### config.mk
export PLATFORM = asap7
export DESIGN_NAME = mult_div_unit
export DESIGN_NICKNAME = d
export VERILOG_FILES = /design/src/rtl/mult_div_unit.sv
export SDC_FILE = /design/constraint.sdc
export NUM_CORES = 1
export LEC_CHECK = 0
export BUFFER_PORTS_ARGS = -buffer_cell BUFx4_ASAP7_75t_R
export CAP_MARGIN = 20
export CORE_MARGIN = 1.2
export CORE_UTILIZATION = 35
export CORNER = BC
export CTS_CLUSTER_DIAMETER = 10
export CTS_CLUSTER_SIZE = 20
export DETAILED_ROUTE_END_ITERATION = 8
export PLACE_DENSITY_LB_ADDON = 0.12
export SLEW_MARGIN = 40
export SYNTH_ARGS = -nofsm -noshare
export SYNTH_HDL_FRONTEND = slang
export SYNTH_SLANG_ARGS = --single-unit
### constraint.sdc
# times in ps, capacitances in fF
create_clock -name clock -period 1010 [get_ports clock]
set_input_delay 151.5 -clock clock [delete_from_list [all_inputs] [get_ports clock]]
set_output_delay 151.5 -clock clock [all_outputs]
set_load 10 [all_outputs]
### src/rtl/mult_div_unit.sv
// Multicycle MULT/MULTU/DIV/DIVU unit holding the architectural HI/LO registers.
// Latency: WIDTH+1 cycles from accepted start to done; 1 cycle for divide-by-zero.
// Backpressure: none; start is only accepted in IDLE, and the core stalls on busy.
//
// Ports:
//   clock, reset      rising-edge clock, synchronous active-low reset
//   start, op, a, b   operation request (op: 00 MULT, 01 MULTU, 10 DIV, 11 DIVU)
//   hi_we, lo_we      MTHI/MTLO writes of wdata, honoured only when idle and not starting
//   busy, done        operation in flight / one-cycle completion pulse
//   div_zero          valid with done: divide with a zero divisor
//   hi, lo            architectural HI/LO registers
module mult_div_unit #(
  parameter int WIDTH = 32
) (
  input  logic             clock,
  input  logic             reset,
  input  logic             start,
  input  logic [1:0]       op,
  input  logic [WIDTH-1:0] a,
  input  logic [WIDTH-1:0] b,
  input  logic             hi_we,
  input  logic             lo_we,
  input  logic [WIDTH-1:0] wdata,
  output logic             busy,
  output logic             done,
  output logic             div_zero,
  output logic [WIDTH-1:0] hi,
  output logic [WIDTH-1:0] lo
);

  localparam int CW = $clog2(WIDTH + 1);
  localparam logic [CW-1:0] CNT_INIT = CW'(WIDTH);
  localparam logic [CW-1:0] CNT_LAST = CW'(1);

  typedef enum logic [1:0] {
    IDLE = 2'd0,
    RUN  = 2'd1,
    FIX  = 2'd2
  } state_t;

  state_t state, next_state;

  logic [CW-1:0]      cnt;
  logic               is_div;   // latched op[1]
  logic               res_neg;  // product / quotient must be negated
  logic               rem_neg;  // remainder takes the dividend's sign
  logic               zero_div; // divisor was zero: skip straight to FIX
  // opnd is the value added (multiply) or trial-subtracted (divide) each step.
  logic [WIDTH-1:0]   opnd;
  // Multiply: full product accumulator, multiplier starts in the low half.
  // Divide: low half is the dividend shifting out / quotient shifting in.
  logic [2*WIDTH-1:0] acc;
  logic [WIDTH:0]     rem;

  // Operand conditioning for the start cycle; unsigned ops pass straight through.
  logic             a_neg, b_neg, b_is_zero;
  logic [WIDTH-1:0] a_abs, b_abs;

  always_comb begin
    a_neg     = ~op[0] & a[WIDTH-1];
    b_neg     = ~op[0] & b[WIDTH-1];
    a_abs     = a_neg ? (WIDTH'(0) - a) : a;
    b_abs     = b_neg ? (WIDTH'(0) - b) : b;
    b_is_zero = (b == '0);
  end

  // One iteration of each algorithm.
  logic [WIDTH:0]     mul_sum;
  logic [2*WIDTH-1:0] mul_next;
  logic [WIDTH:0]     div_shift, div_trial;
  logic               q_bit;

  always_comb begin
    mul_sum   = {1'b0, acc[2*WIDTH-1:WIDTH]} + {1'b0, opnd};
    mul_next  = acc[0] ? {mul_sum, acc[WIDTH-1:1]} : {1'b0, acc[2*WIDTH-1:1]};
    div_shift = {rem[WIDTH-1:0], acc[WIDTH-1]};
    div_trial = div_shift - {1'b0, opnd};
    q_bit     = ~div_trial[WIDTH];
  end

  // Sign-corrected results for the FIX cycle.
  logic [2*WIDTH-1:0] prod_fix;
  logic [WIDTH-1:0]   quo_fix, rem_fix;

  always_comb begin
    prod_fix = res_neg ? ((2*WIDTH)'(0) - acc) : acc;
    quo_fix  = res_neg ? (WIDTH'(0) - acc[WIDTH-1:0]) : acc[WIDTH-1:0];
    rem_fix  = rem_neg ? (WIDTH'(0) - rem[WIDTH-1:0]) : rem[WIDTH-1:0];
  end

  always_comb begin
    next_state = state;
    case (state)
      IDLE: if (start) next_state = (op[1] && b_is_zero) ? FIX : RUN;
      RUN:  if (cnt == CNT_LAST) next_state = FIX;
      FIX:  next_state = IDLE;
      default: next_state = IDLE;
    endcase
  end

  always_ff @(posedge clock) begin
    if (!reset) begin
      state    <= IDLE;
      cnt      <= '0;
      is_div   <= 1'b0;
      res_neg  <= 1'b0;
      rem_neg  <= 1'b0;
      zero_div <= 1'b0;
      opnd     <= '0;
      acc      <= '0;
      rem      <= '0;
      hi       <= '0;
      lo       <= '0;
      busy     <= 1'b0;
      done     <= 1'b0;
      div_zero <= 1'b0;
    end else begin
      state <= next_state;
      busy  <= (next_state != IDLE);
      done  <= (state == FIX);

      case (state)
        IDLE: begin
          if (start) begin
            cnt      <= CNT_INIT;
            is_div   <= op[1];
            res_neg  <= a_neg ^ b_neg;
            rem_neg  <= a_neg;
            zero_div <= op[1] & b_is_zero;
            div_zero <= 1'b0;
            rem      <= '0;
            if (op[1]) begin
              opnd <= b_abs;
              acc  <= {{WIDTH{1'b0}}, a_abs};
            end else begin
              opnd <= a_abs;
              acc  <= {{WIDTH{1'b0}}, b_abs};
            end
          end else begin
            if (hi_we) hi <= wdata;
            if (lo_we) lo <= wdata;
          end
        end
        RUN: begin
          cnt <= cnt - CNT_LAST;
          if (is_div) begin
            rem               <= q_bit ? div_trial : div_shift;
            acc[WIDTH-1:0]    <= {acc[WIDTH-2:0], q_bit};
          end else begin
            acc <= mul_next;
          end
        end
        FIX: begin
          if (zero_div) begin
            div_zero <= 1'b1;
          end else if (is_div) begin
            lo <= quo_fix;
            hi <= rem_fix;
          end else begin
            {hi, lo} <= prod_fix;
          end
        end
        default: ;
      endcase
    end
  end

endmodule

### asap7_excerpts/config.mk
# Excerpt of asap7/config.mk
# A value set with ?= is a default, which the design's own settings replace.
export DONT_USE_CELLS          = *x1p*_ASAP7* *xp*_ASAP7*
export DONT_USE_CELLS          += SDF* ICG*
export PLACE_DENSITY ?= 0.60
export MIN_ROUTING_LAYER       ?= M2
export MIN_CLK_ROUTING_LAYER   ?= M4
export MAX_ROUTING_LAYER       ?= M7
### asap7_excerpts/tech.lef
# Excerpt of asap7/lef/asap7_tech_1x_201209.lef
LAYER M1
  TYPE ROUTING ;
  DIRECTION VERTICAL ;
  PITCH 0.036 ;
  WIDTH 0.018 ;
END M1
LAYER M2
  TYPE ROUTING ;
  DIRECTION HORIZONTAL ;
  WIDTH 0.018 ;
  PITCH 0.045 0.036 ;
END M2
LAYER M3
  TYPE ROUTING ;
  DIRECTION VERTICAL ;
  PITCH 0.036 ;
  WIDTH 0.018 ;
END M3
LAYER M4
  TYPE ROUTING ;
  DIRECTION HORIZONTAL ;
  PITCH 0.048 ;
  WIDTH 0.024 ;
END M4
LAYER M5
  TYPE ROUTING ;
  DIRECTION VERTICAL ;
  PITCH 0.048 ;
  WIDTH 0.024 ;
END M5
LAYER M6
  TYPE ROUTING ;
  DIRECTION HORIZONTAL ;
  PITCH 0.064 ;
  WIDTH 0.032 ;
END M6
LAYER M7
  TYPE ROUTING ;
  DIRECTION VERTICAL ;
  PITCH 0.064 ;
  WIDTH 0.032 ;
  TYPE ROUTING ;
  DIRECTION VERTICAL ;
END M7
# Excerpt of asap7/lef/asap7sc7p5t_28_R_1x_220121a.lef
SITE asap7sc7p5t
  CLASS CORE ;
  SIZE 0.054 BY 0.270 ;
END asap7sc7p5t
### asap7_excerpts/setRC.tcl
# Excerpt of asap7/setRC.tcl
# Resistance in kohm and capacitance in fF, per um of wire. Final timing uses extracted values instead.
set_layer_rc -layer M2 -resistance 4.62311E-02 -capacitance 1.84542E-01
set_layer_rc -layer M3 -resistance 3.63251E-02 -capacitance 1.53955E-01
set_layer_rc -layer M4 -resistance 2.03083E-02 -capacitance 1.89434E-01
set_layer_rc -layer M5 -resistance 1.93005E-02 -capacitance 1.71593E-01
set_layer_rc -layer M6 -resistance 1.18619E-02 -capacitance 1.76146E-01
set_layer_rc -layer M7 -resistance 1.25311E-02 -capacitance 1.47030E-01
set_wire_rc -signal -resistance 3.23151E-02 -capacitance 1.73323E-01
set_wire_rc -clock -resistance 5.13971E-02 -capacitance 1.44549E-01
### asap7_excerpts/cells.lib
/* Parts of the Liberty data used for synthesis and timing (excerpt, values as in the source). It
   holds, for a selection of cell families, the type with the most total area after synthesis of run
   1. It also covers part of the worst setup path after synthesis of run 1. Delay tables are given
   for some arcs of that path. Where several tables fit an arc's edges, the slowest sets its delay;
   tables that set no delay on this path are left out. Units and nominal conditions, the same in
   each file, are given once. Everything else is left out. */
/* asap7/lib/NLDM/asap7sc7p5t_OA_RVT_FF_nldm_211120.lib.gz */
library (asap7sc7p5t_OA_RVT_FF_nldm_211120) {
  delay_model : table_lookup;
  capacitive_load_unit (1,ff);
  leakage_power_unit : "1pW";
  time_unit : "1ps";
  voltage_unit : "1V";
  nom_temperature : 0;
  nom_voltage : 0.77;
  operating_conditions (PVT_0P77V_0C) {
    process : 1;
    temperature : 0;
    voltage : 0.77;
  }
  cell (OA211x2_ASAP7_75t_R) {
    area : 0.11664;
    leakage_power () {
      value : 109.87;
    }
    pin (Y) {
      direction : output;
      function : "(A1 * B * C) + (A2 * B * C)";
    }
    pin (A1) {
      direction : input;
      capacitance : 0.541166;
      rise_capacitance : 0.536639;
      fall_capacitance : 0.541166;
    }
    pin (A2) {
      direction : input;
      capacitance : 0.570419;
      rise_capacitance : 0.570067;
      fall_capacitance : 0.570419;
    }
    pin (B) {
      direction : input;
      capacitance : 0.437017;
      rise_capacitance : 0.437017;
      fall_capacitance : 0.430291;
    }
    pin (C) {
      direction : input;
      capacitance : 0.447261;
      rise_capacitance : 0.447261;
      fall_capacitance : 0.439142;
    }
  }
}
/* asap7/lib/NLDM/asap7sc7p5t_SIMPLE_RVT_FF_nldm_211120.lib.gz */
library (asap7sc7p5t_SIMPLE_RVT_FF_nldm_250407) {
  lu_table_template (delay_template_7x7) {
    variable_1 : input_net_transition;
    variable_2 : total_output_net_capacitance;
  }
  cell (OR4x1_ASAP7_75t_R) {
    area : 0.10206;
    pin (Y) {
      direction : output;
      function : "(A) + (B) + (C) + (D)";
      timing () {
        related_pin : "D";
        timing_sense : positive_unate;
        timing_type : combinational;
        cell_fall (delay_template_7x7) {
          index_1 ("5, 10, 20, 40, 80, 160, 320");
          index_2 ("0.72, 1.44, 2.88, 5.76, 11.52, 23.04, 46.08");
          values ( \
            "25.4774, 28.3551, 33.0621, 40.9857, 55.1036, 82.0395, 135.341", \
            "26.2724, 29.148, 33.85, 41.7729, 55.8902, 82.8226, 136.125", \
            "27.7786, 30.6621, 35.3639, 43.2724, 57.4055, 84.3501, 137.654", \
            "30.1552, 33.0999, 37.8695, 45.8455, 59.9948, 86.9274, 140.229", \
            "33.5614, 36.5843, 41.473, 49.6212, 63.9987, 91.0379, 144.367", \
            "39.403, 42.5948, 47.7187, 56.1561, 70.6351, 97.8213, 151.307", \
            "50.4451, 53.9127, 59.4377, 68.282, 83.3181, 110.779, 164.325" \
          );
        }
      }
    }
    pin (A) {
      direction : input;
      capacitance : 0.65693;
      rise_capacitance : 0.65693;
      fall_capacitance : 0.65538;
    }
    pin (B) {
      direction : input;
      capacitance : 0.613645;
      rise_capacitance : 0.602144;
      fall_capacitance : 0.613645;
    }
    pin (C) {
      direction : input;
      capacitance : 0.612334;
      rise_capacitance : 0.599666;
      fall_capacitance : 0.612334;
    }
    pin (D) {
      direction : input;
      capacitance : 0.630443;
      rise_capacitance : 0.61667;
      fall_capacitance : 0.630443;
    }
  }
  cell (XNOR2x2_ASAP7_75t_R) {
    area : 0.16038;
    cell_leakage_power : 154.365;
    leakage_power () {
      value : 154.365;
    }
    pin (Y) {
      direction : output;
      function : "(A * B) + (!A * !B)";
    }
    pin (A) {
      direction : input;
      capacitance : 1.08224;
      rise_capacitance : 1.07583;
      fall_capacitance : 1.08224;
    }
    pin (B) {
      direction : input;
      capacitance : 1.01434;
      rise_capacitance : 1.01434;
      fall_capacitance : 0.918217;
    }
  }
  cell (XOR2x2_ASAP7_75t_R) {
    area : 0.16038;
    pin (Y) {
      direction : output;
      function : "(A * !B) + (!A * B)";
      timing () {
        related_pin : "B";
        timing_sense : positive_unate;
        timing_type : combinational;
        when : "!A";
        cell_fall (delay_template_7x7) {
          index_1 ("5, 10, 20, 40, 80, 160, 320");
          index_2 ("1.44, 2.88, 5.76, 11.52, 23.04, 46.08, 92.16");
          values ( \
            "18.7684, 21.3454, 25.5791, 32.9361, 46.6419, 73.5055, 127.005", \
            "19.9638, 22.5394, 26.7768, 34.1398, 47.8468, 74.709, 128.215", \
            "22.293, 24.8665, 29.104, 36.4621, 50.1821, 77.0281, 130.538", \
            "26.215, 28.8467, 33.1533, 40.5727, 54.3173, 81.2004, 134.706", \
            "32.0822, 34.8474, 39.2838, 46.8419, 60.6801, 87.5854, 141.105", \
            "40.8643, 43.8479, 48.5042, 56.2633, 70.2208, 97.1453, 150.751", \
            "54.2014, 57.4921, 62.5937, 70.7328, 84.9856, 111.965, 165.488" \
          );
        }
      }
    }
    pin (A) {
      direction : input;
      capacitance : 0.995826;
      rise_capacitance : 0.918719;
      fall_capacitance : 0.995826;
    }
    pin (B) {
      direction : input;
      capacitance : 1.08174;
      rise_capacitance : 1.08174;
      fall_capacitance : 1.0752;
    }
  }
}
/* asap7/lib/NLDM/asap7sc7p5t_SEQ_RVT_FF_nldm_220123.lib */
library (asap7sc7p5t_SEQ_RVT_FF_nldm_220123) {
  cell (DFFHQNx1_ASAP7_75t_R) {
    area : 0.2916;
    leakage_power () {
      value : 150.698;
    }
    pin (QN) {
      direction : output;
      function : "IQN";
    }
    pin (CLK) {
      direction : input;
      capacitance : 0.52201;
      rise_capacitance : 0.517449;
      fall_capacitance : 0.52201;
    }
    pin (D) {
      direction : input;
      capacitance : 0.62135;
      rise_capacitance : 0.62135;
      fall_capacitance : 0.619256;
    }
    ff (IQN,IQNN) {
      clocked_on : "CLK";
      next_state : "!D";
    }
  }
}
# Word-level counts from Yosys, hierarchy flattened
# Cells that the tools add are included.
classes:
  add_sub_neg: 8
  eq_ne: 11
  muxes: 35
  n_bitwise: 6
  reduce_logical: 13
op_table:
  columns: ["cell", "count"]
  rows:
  - ["$mux W32", 19]
  - ["$mux W64", 3]
  - ["$pmux W32 S2", 3]
  - ["$pmux W64 S2", 1]
  - ["$sub A1 B32 Y32 const A", 4]
  - ["$sub A1 B64 Y64 const A", 1]
  - ["$add A32 B32 Y33", 1]
  - ["$sub A33 B32 Y33", 1]
  - ["$logic_not A32 Y1", 1]
  - ["$ne A2 B2 Y1 const B", 8]
  - ["$pmux W6 S2", 1]
  - ["$reduce_and A3 Y1", 3]
  - ["$reduce_and A4 Y1", 2]
  - ["$eq A6 B1 Y1 const B", 1]
  - ["$mux W2", 3]
  - ["$mux W6", 1]
  - ["$reduce_bool A2 Y1", 3]
  - ["$sub A6 B1 Y6 const B", 1]
  - ["$pmux W2 S2", 1]
  - ["$reduce_and A2 Y1", 2]
  - ["$and A1 B1 Y1", 3]
  - ["$eq A2 B1 Y1 const B", 1]
  - ["$eq A2 B2 Y1 const B", 1]
  - ["$logic_not A2 Y1", 1]
  - ["5 further kinds", 7]
totals:
  reg_bits: 207
  input_bits: 103
  out_inout_bits: 67

# Longest topological paths before layout
# Gate-level depths: netlist of run 1.
depth:
  word_depth: 6
  mapped_depth: 13
  ltp_nobuf: 12

# Least setup slack after synthesis of run 1
# No wires, ideal clock.
synth_timing:
  path_type: "input port to flip-flop"
  startpoint: "input b[3]"
  endpoint: "register acc[29]"
  t_arrival_ps: 431.9
  t_required_ps: 999.9
  path_slack_ps: 568.0
  stages: 10
  path_buffers: 0
  cell_sequence: "OR4x1 > OR5x1 > OR3x2 > OR4x1 > OR4x1 > OA21x2 > XOR2x2 > OA211x2 > OR3x1 > OA211x2"
synth_between:
  elab_chain_cells: 5
synth_rtl:
  columns: ["element", "line_no", "rtl"]
  rows:
  - ["from (decl)", "20", "input logic [WIDTH-1:0] b,"]
  - ["$sub A1 B32 Y32", "63", "b_abs = b_neg ? (WIDTH'(0) - b) : b;"]
  - ["$mux W32", "63", null]
  - ["$mux W32", "132", "if (op[1]) begin"]
  - ["$mux W64", "124", "if (start) begin"]
  - ["$pmux W64 S2", "122", "case (state)"]
  - ["to (signal assigned)", "134", "acc <= {{WIDTH{1'b0}}, a_abs};"]
  - ["to (signal assigned)", "137", "acc <= {{WIDTH{1'b0}}, b_abs};"]
  - ["to (signal, indexed assignment)", "148", "acc[WIDTH-1:0] <= {acc[WIDTH-2:0], q_bit};"]
  - ["to (decl)", "52", "logic [2*WIDTH-1:0] acc;"]
# No other way between the ends. The select of a mux whose other input is x is not followed.
# A chain may end at the register's enable or synchronous reset.

# Worst setup path after layout of run 1
layout_timing:
  startpoint: "register acc[31]"
  endpoint: "register rem[19]"
layout_between:
  elab_chain_cells: 4
layout_rtl:
  columns: ["element", "line_no", "rtl"]
  rows:
  - ["$sub A33 B32 Y33", "77", "div_trial = div_shift - {1'b0, opnd};"]
  - ["$mux W32", "147", "rem <= q_bit ? div_trial : div_shift;"]
  - ["$mux W32", "146", "if (is_div) begin"]
  - ["$pmux W32 S2", "122", null]
  - ["to (signal assigned)", "147", null]
  - ["to (decl)", "53", "logic [WIDTH:0] rem;"]
# No other way between the ends. The select of a mux whose other input is x is not followed.

# Use of the excerpt's cells after synthesis of run 1
synth_cells_by_type:
  columns: ["cell", "count", "area_um2"]
  rows:
  - ["DFFHQNx1", 207, 60.361]
  - ["XNOR2x2", 239, 38.331]
  - ["OA211x2", 179, 20.879]
  - ["XOR2x2", 58, 9.302]
  - ["OR4x1", 27, 2.756]
  - ["other types (34)", 1773, 158.295]
  - ["total", 2483, 289.923]

# Worst setup path after synthesis of run 1, arc by arc
# No wires, ideal clock.
synth_launch:
  path_type: "input port to flip-flop"
  input_arrival_ps: 151.5
synth_arcs:
  columns: ["cell", "pins", "edges", "in_slew_ps", "fanout", "output_load_fF", "arc_delay_ps", "out_arrival_ps"]
  rows:
  - ["OR4x1", "D -> Y", "fall -> fall", 0.0, 5, 3.64, 34.4, 185.9]
  - ["OR5x1", "D -> Y", "fall -> fall", 24.3, 4, 2.88, 42.5, 228.4]
  - ["OR3x2", "B -> Y", "fall -> fall", 22.6, 6, 4.73, 33.7, 262.1]
  - ["OR4x1", "C -> Y", "fall -> fall", 18.6, 4, 2.99, 35.3, 297.4]
  - ["OR4x1", "C -> Y", "fall -> fall", 21.2, 2, 1.70, 31.6, 329.0]
  - ["OA21x2", "A1 -> Y", "fall -> fall", 15.0, 1, 1.08, 18.5, 347.5]
  - ["XOR2x2", "B -> Y", "fall -> fall", 7.3, 2, 1.14, 18.8, 366.3]
  - ["OA211x2", "A2 -> Y", "fall -> fall", 7.8, 1, 0.65, 21.5, 387.7]
  - ["OR3x1", "C -> Y", "fall -> fall", 9.2, 1, 0.43, 19.5, 407.2]
  - ["OA211x2", "B -> Y", "fall -> fall", 7.4, 1, 0.62, 24.7, 431.9]
synth_path_end:
  t_arrival_ps: 431.9
  t_required_ps: 999.9
  path_slack_ps: 568.0

==> results of run 1 <==
[cell type report]
type / count / area (µm²) / area share
Clock buffer: 25 / 7.16 / 0.0230
Clock inverter: 13 / 2.90 / 0.00932
Inverter: 209 / 9.17 / 0.0294
Tap cell: 266 / 7.76 / 0.0249
Timing Repair Buffer: 188 / 19.4 / 0.0624
Sequential cell: 207 / 60.4 / 0.194
Multi-Input combinational cell: 1851 / 205 / 0.657
[registers in the layout (all words and copies together) (netlist names)]
signal / flops
acc: 64
busy: 1
cnt: 6
div_zero: 1
done: 1
hi: 32
is_div: 1
lo: 32
opnd: 32
rem: 32
rem_neg: 1
res_neg: 1
state: 2
zero_div: 1
[metal layers]
metal | GRT usage | part of all wire | vias to the layer above
M1 | - | - | 8686
M3 | 0.210 | 0.45 | 1333
M4 | 0.0281 | 0.092 | 114
M2 | 0.279 | 0.44 | 13450
M6 | 0 | 0 | 0
M7 | 0 | 0 | -
M5 | 0.0154 | 0.018 | 0
[how the worst min path moves through the flow]
| stage | startpoint | end | slack (ps) | cells past startpoint |
|---|---|---|---|---|
| floorplan | rem[24] | rem[24] | 41 | 1 |
| finish | lo[20] | lo[20] | 46 | 2 |
| global placement | lo[30] | lo[30] | 45 | 2 |
| CTS | lo[20] | lo[20] | 46 | 2 |
| global route | lo[20] | lo[20] | 47 | 2 |
| detailed placement | lo[20] | lo[20] | 45 | 2 |
[metrics by stage]
step / worst slack, ps / util / instances / instance area, µm² / power, mW
4_1_cts: 586 / 0.378 / 2756 / 311 / 1.13
5_1_grt: 572 / 0.379 / 2759 / 311 / 1.16
3_3_place_gp: 530 / 0.365 / 2716 / 300 / 0.756
6_report: 586 / 0.379 / 2759 / 311 / 1.13
2_1_floorplan: 568 / - / 2483 / 290 / 0.688
3_5_place_dp: 530 / 0.366 / 2718 / 301 / 0.757
[report_power, final]
group          leakage [nW]  switching (mW)  internal [mW]  total (mW)
logic                   188           0.186          0.189       0.375
clock network          8.72           0.167          0.215       0.382
registers              33.8          0.0377          0.339       0.377
total                   231           0.390          0.742        1.13
[Yosys cell counts (5+ instances only)]
library cell          instances  area (µm²)
OAI22x1_ASAP7_75t_R           9        1.31
AOI211x1_ASAP7_75t_R         12        2.10
AO22x1_ASAP7_75t_R           10        1.31
XNOR2x2_ASAP7_75t_R         239        38.3
NAND2x1_ASAP7_75t_R         146        12.8
AO221x1_ASAP7_75t_R          18        2.62
AO32x1_ASAP7_75t_R           73        8.51
AO211x2_ASAP7_75t_R           5        1.17
AOI22x1_ASAP7_75t_R           6       0.875
INVx1_ASAP7_75t_R           209        9.14
AO21x1_ASAP7_75t_R          228        19.9
OR5x1_ASAP7_75t_R             7       0.816
OA22x2_ASAP7_75t_R           11        1.60
AND4x1_ASAP7_75t_R           32        3.27
OA31x2_ASAP7_75t_R            6        1.31
OR4x1_ASAP7_75t_R            27        2.76
OA21x2_ASAP7_75t_R          129        13.2
AOI21x1_ASAP7_75t_R          16        1.87
OR3x1_ASAP7_75t_R           110        9.62
AND3x1_ASAP7_75t_R          135        11.8
MAJx2_ASAP7_75t_R            43        5.64
AND5x1_ASAP7_75t_R           13        1.52
NOR2x1_ASAP7_75t_R           45        3.94
OA211x2_ASAP7_75t_R         179        20.9
OAI21x1_ASAP7_75t_R          40        4.67
DFFHQNx1_ASAP7_75t_R        207        60.4
OR2x2_ASAP7_75t_R            64        5.60
AND2x2_ASAP7_75t_R          176        15.4
BUFx2_ASAP7_75t_R           215        15.7
XOR2x2_ASAP7_75t_R           58        9.30
[cell usage in the layout, fill, tap and decap left out, types with 7 or more instances in the layout]
master / netlist / routed
XNOR2x2_ASAP7_75t_R: 239 / 239
AO21x1_ASAP7_75t_R: 228 / 228
INVx1_ASAP7_75t_R: 209 / 207
DFFHQNx1_ASAP7_75t_R: 207 / 206
OA211x2_ASAP7_75t_R: 179 / 179
AND2x2_ASAP7_75t_R: 176 / 176
BUFx4_ASAP7_75t_R: 0 / 169
NAND2x1_ASAP7_75t_R: 146 / 146
AND3x1_ASAP7_75t_R: 135 / 135
OA21x2_ASAP7_75t_R: 129 / 129
OR3x1_ASAP7_75t_R: 110 / 110
AO32x1_ASAP7_75t_R: 73 / 73
OR2x2_ASAP7_75t_R: 64 / 64
XOR2x2_ASAP7_75t_R: 58 / 58
NOR2x1_ASAP7_75t_R: 45 / 45
MAJx2_ASAP7_75t_R: 43 / 43
OAI21x1_ASAP7_75t_R: 40 / 40
AND4x1_ASAP7_75t_R: 32 / 32
OR4x1_ASAP7_75t_R: 27 / 27
BUFx16f_ASAP7_75t_R: 0 / 19
AO221x1_ASAP7_75t_R: 18 / 18
AOI21x1_ASAP7_75t_R: 16 / 16
AND5x1_ASAP7_75t_R: 13 / 13
BUFx3_ASAP7_75t_R: 1 / 13
AOI211x1_ASAP7_75t_R: 12 / 12
OA22x2_ASAP7_75t_R: 11 / 11
AO22x1_ASAP7_75t_R: 10 / 10
OAI22x1_ASAP7_75t_R: 9 / 9
OR5x1_ASAP7_75t_R: 7 / 7
[tightest hold or removal path: cells and delay by family, from the launching register on]
kind          cells  cell delay [ps]
flops             1               39
simple gates      2               19
[cell families after synthesis]
kind of cell	share of synthesized area
xor+xnor	0.164
flops	0.208
compound gates	0.286
buf+inv	0.0859
fa+ha+maj	0.0209
simple gates	0.234
==> results, run 1 <==
- Setup repair after global routing left no endpoint under its margin.
- The later pin in the worst-skew pair is clocked with a latency of 74 ps.
- In this run the power density over the cells is 3640 nW/µm².
- Counting the buffers created by CTS gives 21.
- The flow ran to the end, and the final reports show no timing, DRC or antenna violations.
- The total of max-cap violations is 0.
- The number of violations reported at the end of detailed-routing iteration 0 is 655.
- Among all stages on the critical path, the largest delay is contributed by DFFHQNx1_ASAP7_75t_R.
- The first global-routing pass estimated 13.0 mm of wire.
- The worst register-to-register path begins at acc[31].
- Dividing the synthesized area by the synthesized cell count gives 0.117 µm².
- The total via count after detailed routing is 23583.
- The total length of routed M3 wires is 4.20 mm.
- The class of the most critical hold timing path is reg -> reg.
- The number of remaining DRC errors is 0.
- The highest cell delay on the worst timing path is 68 ps.
- The timing endpoint of the critical path is rem[19].
- The number of global-route vias before repair is 19950.
- Together, buffers and inverters on the worst path number 1.
- The clock tree from TritonCTS is done.
- The length of routed wiring on M2 is 4.02 mm.
- The final critical-path share of the clock period is 0.420.
- The kind of cell with the highest combined delay along the critical path is simple AND/OR/NAND/NOR gates.
- After synthesis the cells add up to 290 µm².
- The count of cell types in the netlist is 39.
- Gates resized during post-CTS repair numbered 0.
- At the pin with the least slew margin, the transition time is 194 ps.
- The floorplan core area is 822 µm².
- Once detail routing completed, the nets flagged for antenna violations numbered 0.
- The amount of wire on M4 after detailed routing is 850 µm.
- For this run the aggregate overflow at the end of global routing stands at 0.
- The total count of max-transition violations in the final report is 0.
- Of all flip-flops after synthesis, the portion carrying an async set or reset was 0.
- The maximum clock frequency is 2360 MHz.
- The die covers 972 µm².
- Pin placement for this block handled 170 I/O pins.
- For this design the static power due to leakage is 231 nW.
- For this run, the number of Yosys warnings is 1.
- The cell sitting at the root of the clock tree is a BUFx8_ASAP7_75t_R.
- The worst vdd rail ir drop is 1.38 mV.
- The detailed placer's ending HPWL is 7.14 mm.
- The worst slew margin relative to its limit is 0.395.
- The die span in x is 31.2 µm.
- The overall routed net length is 9.24 mm.
- The number of sinks on the clock net is 207.
- The starting density of the core is 0.353.
- The worst setup path is launched from a register.
- The CTS clock-pin slew for the worst setup and hold paths is 13 ps.
- The sum of negative setup slack is 0 ps.
- 0 antenna diodes ended up in the layout.
- No sink is reached through more buffers than the 3 on the longest clock path.
- Clock skew on the completed layout was measured at 9.31 ps.
- The maximum number of pins on one net before global-route repair is 131.
- The final count of negative-setup-slack endpoints is 0.
- The area growth from synthesis to layout is 7.43%.
- When the netlist entered floorplanning its net count stood at 2588.
- The congestion estimate from routability-driven global placement came to 0.586.
- The kind of end point of the critical path is a register.
- After floorplanning, the core was divided into 106 placement rows.
- The total routing usage reported by global routing is 0.109.
- STA puts the critical path data required time at 1073 ps.
- Counting cells, the worst reg-to-reg path comes to 12.
- The endpoint identified for the worst register-to-register timing path is rem[19].
- After detailed routing, the average wire length per cell comes to 3.35 µm.
- Of the synthesized area, sequential elements account for 0.208.
- The cell count after synthesis came out at 2483.
- After detailed routing, the number of vias per cell comes to 8.55.
- For this design, the CTS-stage hold fixing added 0 buffers.
- The launching element of the worst setup path is acc[31].
- Hold timing on the final database bottoms out at a slack of 45.6 ps.
- The number of I/O port buffers is 169.
- The number of storage elements in the synthesis netlist is 207.
- The setup slack of the most critical reg-to-reg path is 586 ps.
- The die is 31.2 µm tall.
- CTS built an H-tree with a depth of 1.
- The arrival time at the worst endpoint is 487 ps.
- The worst path in the final design needs a cycle of 424 ps, including I/O delays and setup.
- Fill cells in the final layout number 4091.
- The detailed-router iteration count before antenna repair is 6.
- The worst setup path is of the reg -> reg kind.
- Walking the worst path, the cells encountered are AND2x2 -> FAx1 -> AO21x1 -> AO211x2 -> AND2x2 -> OA21x2 -> AOI21x1 -> AND3x1 -> BUFx3 -> NOR2x1 -> NOR2x1 -> AO21x1.
- The critical path runs through a total of 12 cells.
- The post-CTS setup buffer count is 0.
- The commonest register cell after synthesis is DFFHQNx1_ASAP7_75t_R.
- In the final layout, the share of cells above drive strength 1 is 0.460.
- The final number of hold-violating endpoints is 0.
- The final layout contains 2583 nets.
- The maximum net fanout on the critical path is 23.
No activity file was read; power rests on OpenSTA's default activity.
==> inputs of run 2 (changes only) <==
==> constraint.sdc (replaced) <==
# times in ps, capacitances in fF
create_clock -name clock -period 342 [get_ports clock]
set_input_delay 51.3 -clock clock [delete_from_list [all_inputs] [get_ports clock]]
set_output_delay 51.3 -clock clock [all_outputs]
set_load 10 [all_outputs]
==> results, run 2 (same netlist as run 1, synthesis figures left out) <==
- The number of remaining DRC errors is 0 (unchanged).
- The insertion delay of the later-clocked pin in the worst-skew pair is 76 ps (was 74 ps).
- The required time at the worst-slack endpoint came to 408 ps (was 1073 ps).
- The CTS clock-pin slew for the worst setup and hold paths is 14 ps (was 13 ps).
- The most common library cell in the layout ignoring fill and taps is XNOR2x2_ASAP7_75t_R (unchanged).
- The number of violations reported at the end of detailed-routing iteration 0 was 666 (was 655).
- The worst hold path depth came to 2 (unchanged).
- The class of the most critical hold timing path is in -> reg (was reg -> reg).
- The standard-cell row count was 106 (unchanged).
- The total length of routed M3 wires is 4.45 mm (was 4.20 mm).
- Most frequent cells in the layout: 239 x XNOR2x2_ASAP7_75t_R, 228 x AO21x1_ASAP7_75t_R, 208 x INVx1_ASAP7_75t_R, 206 x DFFHQNx1_ASAP7_75t_R, 179 x OA211x2_ASAP7_75t_R (was 239 x XNOR2x2_ASAP7_75t_R, 228 x AO21x1_ASAP7_75t_R, 207 x INVx1_ASAP7_75t_R, 206 x DFFHQNx1_ASAP7_75t_R, 179 x OA211x2_ASAP7_75t_R).
- The number of antenna repair diodes came to 0 (unchanged).
- The number of global-route vias before repair is 20972 (was 19950).
- The arrival time at the worst endpoint was 401 ps (was 487 ps).
- The total grt overflow came to 0 (unchanged).
- The overall routed net length is 9.76 mm (was 9.24 mm).
- The beginning of the worst register-to-register path is opnd[5] (was acc[31]).
- The number of cell instances on the worst register-to-register path is 11 (was 12).
- The setup slack of the most critical reg-to-reg path was 7 ps (was 586 ps).
- The final count of negative-setup-slack endpoints came to 0 (unchanged).
- The final critical-path share of the clock period came to 0.979 (was 0.420).
- The final hold slack is 8.37 ps (was 45.6 ps).
- The worst vdd rail ir drop is 3.94 mV (was 1.38 mV).
- The per-cell via count in the routed design is 8.42 (was 8.55).
- The measured slew at the worst slew-check pin was 166 ps (was 194 ps).
- The number of nets still failing antenna checks after routing was 0 (unchanged).
- The number of I/O port buffers was 169 (unchanged).
- The power per cell area is 10500 nW/µm² (was 3640 nW/µm²).
- The worst flop-to-flop path endpoint is acc[57] (was rem[19]).
- Cells along the critical path: BUFx3 -> AND2x2 -> OR4x1 -> OA211x2 -> OA22x2 -> OA31x2 -> OA211x2 -> XNOR2x2 -> AND2x2 -> XNOR2x2 -> AO32x1 (was AND2x2 -> FAx1 -> AO21x1 -> AO211x2 -> AND2x2 -> OA21x2 -> AOI21x1 -> AND3x1 -> BUFx3 -> NOR2x1 -> NOR2x1 -> AO21x1).
- The floorplan core area is 822 µm² (unchanged).
- The flip-flop count of the largest register after layout is 64 (unchanged).
- The length of routed wiring on M2 came to 4.21 mm (was 4.02 mm).
- The largest register by flop count is acc (unchanged).
- The maximum clock skew at final layout is 10.3 ps (was 9.31 ps).
- The leakage power figure is 251 nW (was 231 nW).
- The die area is 972 µm² (unchanged).
- Setup repair after global routing missed its margin: no (unchanged).
- The worst slew margin relative to its limit came to 0.482 (was 0.395).
- The mean routed wirelength per cell is 3.34 µm (was 3.35 µm).
- The total of max-cap violations is 0 (unchanged).
- The detailed-router iteration count before antenna repair is 4 (was 6).
- The die span in x is 31.2 µm (unchanged).
- The filler-free cell count of the finished design is 2921 (was 2759).
- The total routing usage reported by global routing is 0.116 (was 0.109).
- The post-CTS resize count was 0 (unchanged).
- The number of sinks on the clock net is 207 (unchanged).
- The summed area of non-filler cells in the final layout is 327 µm² (was 311 µm²).
- The maximum net fanout on the critical path came to 9 (was 23).
- The final number of hold-violating endpoints came to 0 (unchanged).
- The number of H-tree levels is 1 (unchanged).
- The number of instances in the placed design was 2879 (was 2718).
- The first-pass GRT wire length is 13.7 mm (was 13.0 mm).
- The worst setup slack after placement is -4.61 ps (was 530 ps).
- The vertical die dimension is 31.2 µm (unchanged).
- The maximum clock frequency was 2990 MHz (was 2360 MHz).
- The final estimated routing congestion in global placement was 0.593 (was 0.586).
- The number of inserted filler cells in the final layout is 4205 (was 4091).
- The fraction of layout instances using a drive strength above 1 is 0.493 (was 0.460).
- The total via count after detailed routing is 24587 (was 23583).
- The highest cell delay on the worst timing path is 62 ps (was 68 ps).
- The kind of end point of the critical path was a register (unchanged).
- The clock tree from TritonCTS is done (unchanged).
- The post-CTS setup buffer count is 0 (unchanged).
- The highest routed metal layer was M5 (unchanged).
- The slowest cell on the critical path is DFFHQNx1_ASAP7_75t_R (unchanged).
- The type of the setup path with the least slack is reg -> reg (unchanged).
- The number of buffers on the longest clock path is 3 (unchanged).
- The detailed placer's ending HPWL was 7.81 mm (was 7.14 mm).
- The final critical-path required period is 335 ps (was 424 ps).
- The post-placement cell area came to 315 µm² (was 301 µm²).
- The sum of negative setup slack is 0 ps (unchanged).
- The number of buffers and inverters on the critical path is 1 (unchanged).
- The kind of cell adding the most delay to the critical path is compound AO/OA/AOI/OAI gates (was simple AND/OR/NAND/NOR gates).
- The total count of max-transition violations in the final report is 0 (unchanged).
- The root buffer cell is BUFx8_ASAP7_75t_R (unchanged).
- The category of the worst setup path launch point is a register (unchanged).
- The setup slack after layout was 7.02 ps (was 586 ps).
- The endpoint with the worst hold slack is hi[25] (was lo[20]).
- The number of nets in the finished design is 2744 (was 2583).
- The start point of the worst hold path is reset (was lo[20]).
- The area growth from synthesis to layout was 12.8% (was 7.43%).
- The maximum number of pins on one net before global-route repair is 78 (was 131).
- The number of clock buffers inserted by TritonCTS is 22 (was 21).
- The amount of wire on M4 after detailed routing is 919 µm (was 850 µm).
- The number of placed I/O pins was 170 (unchanged).
- The starting density of the core is 0.353 (unchanged).
- Outcome: finished, final reports clean (unchanged).
- The hold buffer count at cts is 0 (unchanged).
[run 2: worst max path at each step]
stage	to	depth (start not counted)	from
floorplan	acc[29]	10	b[3]
global route	acc[54]	10	opnd[5]
CTS	acc[54]	10	opnd[5]
global placement	acc[28]	12	b[3]
detailed placement	acc[28]	12	b[3]
finish	acc[57]	11	opnd[5]
[run 2: layer usage]
| metal | vias up | global-route usage |
|---|---|---|
| M1 | 9009 | - |
| M2 | 13961 | 0.296 |
| M3 | 1491 | 0.223 |
| M4 | 126 | 0.0272 |
| M5 | 0 | 0.0162 |
| M6 | 0 | 0 |
| M7 | - | 0 |
[run 2: stage by stage]
| stage | util | power, mW |
|---|---|---|
| 6_report | 0.398 | 3.43 |
| 5_1_grt | 0.398 | 3.52 |
| 4_1_cts | 0.397 | 3.43 |
| 3_5_place_dp | 0.384 | 2.29 |
| 3_3_place_gp | 0.384 | 2.29 |
| 2_1_floorplan | - | 2.03 |
[run 2: worst reg2reg max path, stage by stage, from the launching register on]
cell and delay [ps]:
DFFHQNx1_ASAP7_75t_R 62, BUFx3_ASAP7_75t_R 29, AND2x2_ASAP7_75t_R 17, OR4x1_ASAP7_75t_R 27, OA211x2_ASAP7_75t_R 32, OA22x2_ASAP7_75t_R 26, OA31x2_ASAP7_75t_R 24, OA211x2_ASAP7_75t_R 26
XNOR2x2_ASAP7_75t_R 21, AND2x2_ASAP7_75t_R 15, XNOR2x2_ASAP7_75t_R 24, AO32x1_ASAP7_75t_R 22
[run 2: cell type report]
cell class | instances | area, µm² | share of cell area
clock buffers | 24 | 7.09 | 0.0217
clock inverters | 16 | 3.81 | 0.0116
inverters | 209 | 9.16 | 0.0280
multi-input cells | 1851 | 205 | 0.626
flip-flops and latches | 207 | 60.4 | 0.185
well taps | 266 | 7.76 | 0.0237
repair buffers | 348 | 34.1 | 0.104
[run 2: power by group]
| part | leakage [nW] | internal (mW) | total, mW | switching [mW] |
|---|---|---|---|---|
| Sequential | 33.8 | 1.00 | 1.07 | 0.0679 |
| Clock | 8.97 | 0.640 | 1.16 | 0.518 |
| Combinational | 208 | 0.596 | 1.21 | 0.612 |
| Total | 251 | 2.24 | 3.43 | 1.20 |
==> inputs of run 3 (changes only) <==
--- a/config.mk
+++ b/config.mk
@@ -10,10 +10,12 @@
 export CORE_MARGIN = 1.2
 export CORE_UTILIZATION = 35
 export CORNER = BC
+export CTS_BUF_LIST = BUFx16f_ASAP7_75t_R
 export CTS_CLUSTER_DIAMETER = 10
 export CTS_CLUSTER_SIZE = 20
 export DETAILED_ROUTE_END_ITERATION = 8
 export PLACE_DENSITY_LB_ADDON = 0.12
+export REMOVE_ABC_BUFFERS = 1
 export SLEW_MARGIN = 40
 export SYNTH_ARGS = -nofsm -noshare
 export SYNTH_HDL_FRONTEND = slang
==> constraint.sdc (replaced) <==
# times in ps, capacitances in fF
create_clock -name clock -period 350 [get_ports clock]
set_input_delay 52.5 -clock clock [delete_from_list [all_inputs] [get_ports clock]]
set_output_delay 52.5 -clock clock [all_outputs]
set_load 10 [all_outputs]
==> results, run 3 (same netlist as run 1, synthesis figures left out) <==
- The arrival time at the worst endpoint was 387 ps (was 401 ps).
- The detailed-router iteration count before antenna repair was 4 (unchanged).
- The mean routed wirelength per cell is 3.23 µm (was 3.34 µm).
- The CTS clock-pin slew for the worst setup and hold paths is 13 ps (was 14 ps).
- The final estimated routing congestion in global placement is 0.613 (was 0.593).
- The number of clock buffers inserted by TritonCTS is 21 (was 22).
- Setup repair after global routing missed its margin: no (unchanged).
- The root buffer cell is BUFx16f_ASAP7_75t_R (was BUFx8_ASAP7_75t_R).
- The number of nets in the finished design is 2730 (was 2744).
- The class of the most critical hold timing path is in -> reg (unchanged).
- The number of violations reported at the end of detailed-routing iteration 0 came to 589 (was 666).
- The floorplan core area is 822 µm² (unchanged).
- The insertion delay of the later-clocked pin in the worst-skew pair is 63 ps (was 76 ps).
- The number of buffers on the longest clock path is 3 (unchanged).
- The start point of the worst hold path is wdata[2] (was reset).
- The kind of end point of the critical path is a register (unchanged).
- The number of nets still failing antenna checks after routing is 0 (unchanged).
- The worst slew margin relative to its limit is 0.501 (was 0.482).
- The hold buffer count at cts is 0 (unchanged).
- The sum of negative setup slack is 0 ps (unchanged).
- The final count of negative-setup-slack endpoints came to 0 (unchanged).
- The overall routed net length is 9.39 mm (was 9.76 mm).
- The number of sinks on the clock net was 207 (unchanged).
- The total of max-cap violations came to 0 (unchanged).
- The vertical die dimension is 31.2 µm (unchanged).
- The beginning of the worst register-to-register path is opnd[0] (was opnd[5]).
- The fraction of layout instances using a drive strength above 1 is 0.490 (was 0.493).
- The total count of max-transition violations in the final report was 0 (unchanged).
- The maximum clock skew at final layout is 8.96 ps (was 10.3 ps).
- The final critical-path required period came to 331 ps (was 335 ps).
- The maximum clock frequency is 3020 MHz (was 2990 MHz).
- The highest cell delay on the worst timing path came to 49 ps (was 62 ps).
- The number of I/O port buffers is 169 (unchanged).
- The maximum number of pins on one net before global-route repair was 57 (was 78).
- The filler-free cell count of the finished design was 2905 (was 2921).
- The detailed placer's ending HPWL is 7.31 mm (was 7.81 mm).
- The total via count after detailed routing came to 24391 (was 24587).
- The final critical-path share of the clock period was 0.945 (was 0.979).
- The category of the worst setup path launch point is a register (unchanged).
- The die span in x is 31.2 µm (unchanged).
- Outcome: finished, final reports clean (unchanged).
- The final number of hold-violating endpoints came to 0 (unchanged).
- The launching element of the worst setup path is opnd[0] (was opnd[5]).
- The number of antenna repair diodes came to 0 (unchanged).
- The number of placed I/O pins is 170 (unchanged).
- The power per cell area was 10200 nW/µm² (was 10500 nW/µm²).
- The kind of cell adding the most delay to the critical path is compound AO/OA/AOI/OAI gates (unchanged).
- Cells along the critical path: INVx1 -> AND2x2 -> FAx1 -> AO21x1 -> AO211x2 -> AND2x2 -> OA21x2 -> AOI21x1 -> AOI21x1 -> NOR2x1 -> BUFx3 -> AO32x1 -> AO21x1 (was BUFx3 -> AND2x2 -> OR4x1 -> OA211x2 -> OA22x2 -> OA31x2 -> OA211x2 -> XNOR2x2 -> AND2x2 -> XNOR2x2 -> AO32x1).
- The number of H-tree levels is 1 (unchanged).
- The first-pass GRT wire length was 13.3 mm (was 13.7 mm).
- The slowest cell on the critical path was DFFHQNx1_ASAP7_75t_R (unchanged).
- The total grt overflow was 0 (unchanged).
- The total length of routed M3 wires is 4.57 mm (was 4.45 mm).
- The worst vdd rail ir drop is 5.74 mV (was 3.94 mV).
- The maximum net fanout on the critical path is 16 (was 9).
- The per-cell via count in the routed design is 8.40 (was 8.42).
- The clock tree from TritonCTS was done (unchanged).
- The standard-cell row count is 106 (unchanged).
- The post-CTS resize count came to 0 (unchanged).
- The area growth from synthesis to layout is 12.2% (was 12.8%).
- The total routing usage reported by global routing is 0.111 (was 0.116).
- The number of global-route vias before repair is 21191 (was 20972).
- The amount of wire on M4 after detailed routing came to 816 µm (was 919 µm).
- The number of buffers and inverters on the critical path is 2 (was 1).
- The post-CTS setup buffer count is 0 (unchanged).
- The required time at the worst-slack endpoint was 407 ps (was 408 ps).
- The die area was 972 µm² (unchanged).
- The flip-flop count of the largest register after layout came to 64 (unchanged).
- The length of routed wiring on M2 is 3.76 mm (was 4.21 mm).
- The starting density of the core is 0.353 (unchanged).
- The number of instances in the placed design is 2868 (was 2879).
- The type of the setup path with the least slack is reg -> reg (unchanged).
- The number of remaining DRC errors is 0 (unchanged).
- The measured slew at the worst slew-check pin is 160 ps (was 166 ps).
- The most common library cell in the layout ignoring fill and taps is XNOR2x2_ASAP7_75t_R (unchanged).
- The largest register by flop count is acc (unchanged).
- Most frequent cells in the layout: 239 x XNOR2x2_ASAP7_75t_R, 228 x AO21x1_ASAP7_75t_R, 208 x INVx1_ASAP7_75t_R, 206 x DFFHQNx1_ASAP7_75t_R, 179 x OA211x2_ASAP7_75t_R (unchanged).
- The leakage power figure is 248 nW (was 251 nW).
## run 3: cell types whose count changed in the layout (fill, tap and decap cells not counted), moves of 3 or more
cell / before / now
BUFx3_ASAP7_75t_R: 164 / 151
CKINVDCx10_ASAP7_75t_R: 1 / 4
CKINVDCx8_ASAP7_75t_R: 4 / 1
BUFx8_ASAP7_75t_R: 3 / 0
## run 3: layout make-up
cell class / instances / area [µm²]
clock buffer: 21 / 6.74
sequential: 207 / 60.4
timing repair buffer: 335 / 32.6
tap: 266 / 7.76
clock inverter: 16 / 4.04
inverter: 209 / 9.16
fill: 4146 / 497
multi-input combinational: 1851 / 205
## run 3: power breakdown
part	leakage [nW]	internal (mW)	switching [mW]
clock network	8.87	0.601	0.519
logic	206	0.583	0.587
registers	33.8	0.977	0.0656
total	248	2.16	1.17
## run 3: path summary, 6_finish.rpt
check	endpoint	slack, ps	depth (start not counted)
worst max register to register	rem[31]	19	13
worst min-delay path	hi[2]	20	3
worst max-delay path	rem[31]	19	13
worst min register to register	rem[24]	45	1
## run 3: per-stage QoR
stage	hold slack, ps	area (µm²)	utilization	power, mW	setup slack, ps
6_report	20.4	325	0.396	3.33	19.1
5_1_grt	15.7	325	0.396	3.42	11.6
2_1_floorplan	41.5	274	-	1.94	-163
4_1_cts	15.4	325	0.396	3.34	19.2
3_3_place_gp	44.8	315	0.383	2.23	-12.4
3_5_place_dp	45.0	315	0.383	2.23	-12.7
## run 3: per-layer routing
metal	vias to the layer above	global-route usage	part of all wire
M3	1394	0.231	0.49
M7	-	0	0
M6	0	0	0
M1	8979	-	-
M2	13852	0.261	0.40
M5	0	0.0193	0.026
M4	166	0.0271	0.087
## run 3: worst min-delay path, stage by stage
cell                 delay, ps
BUFx4_ASAP7_75t_R           16
AND3x1_ASAP7_75t_R          10
AO221x1_ASAP7_75t_R         15
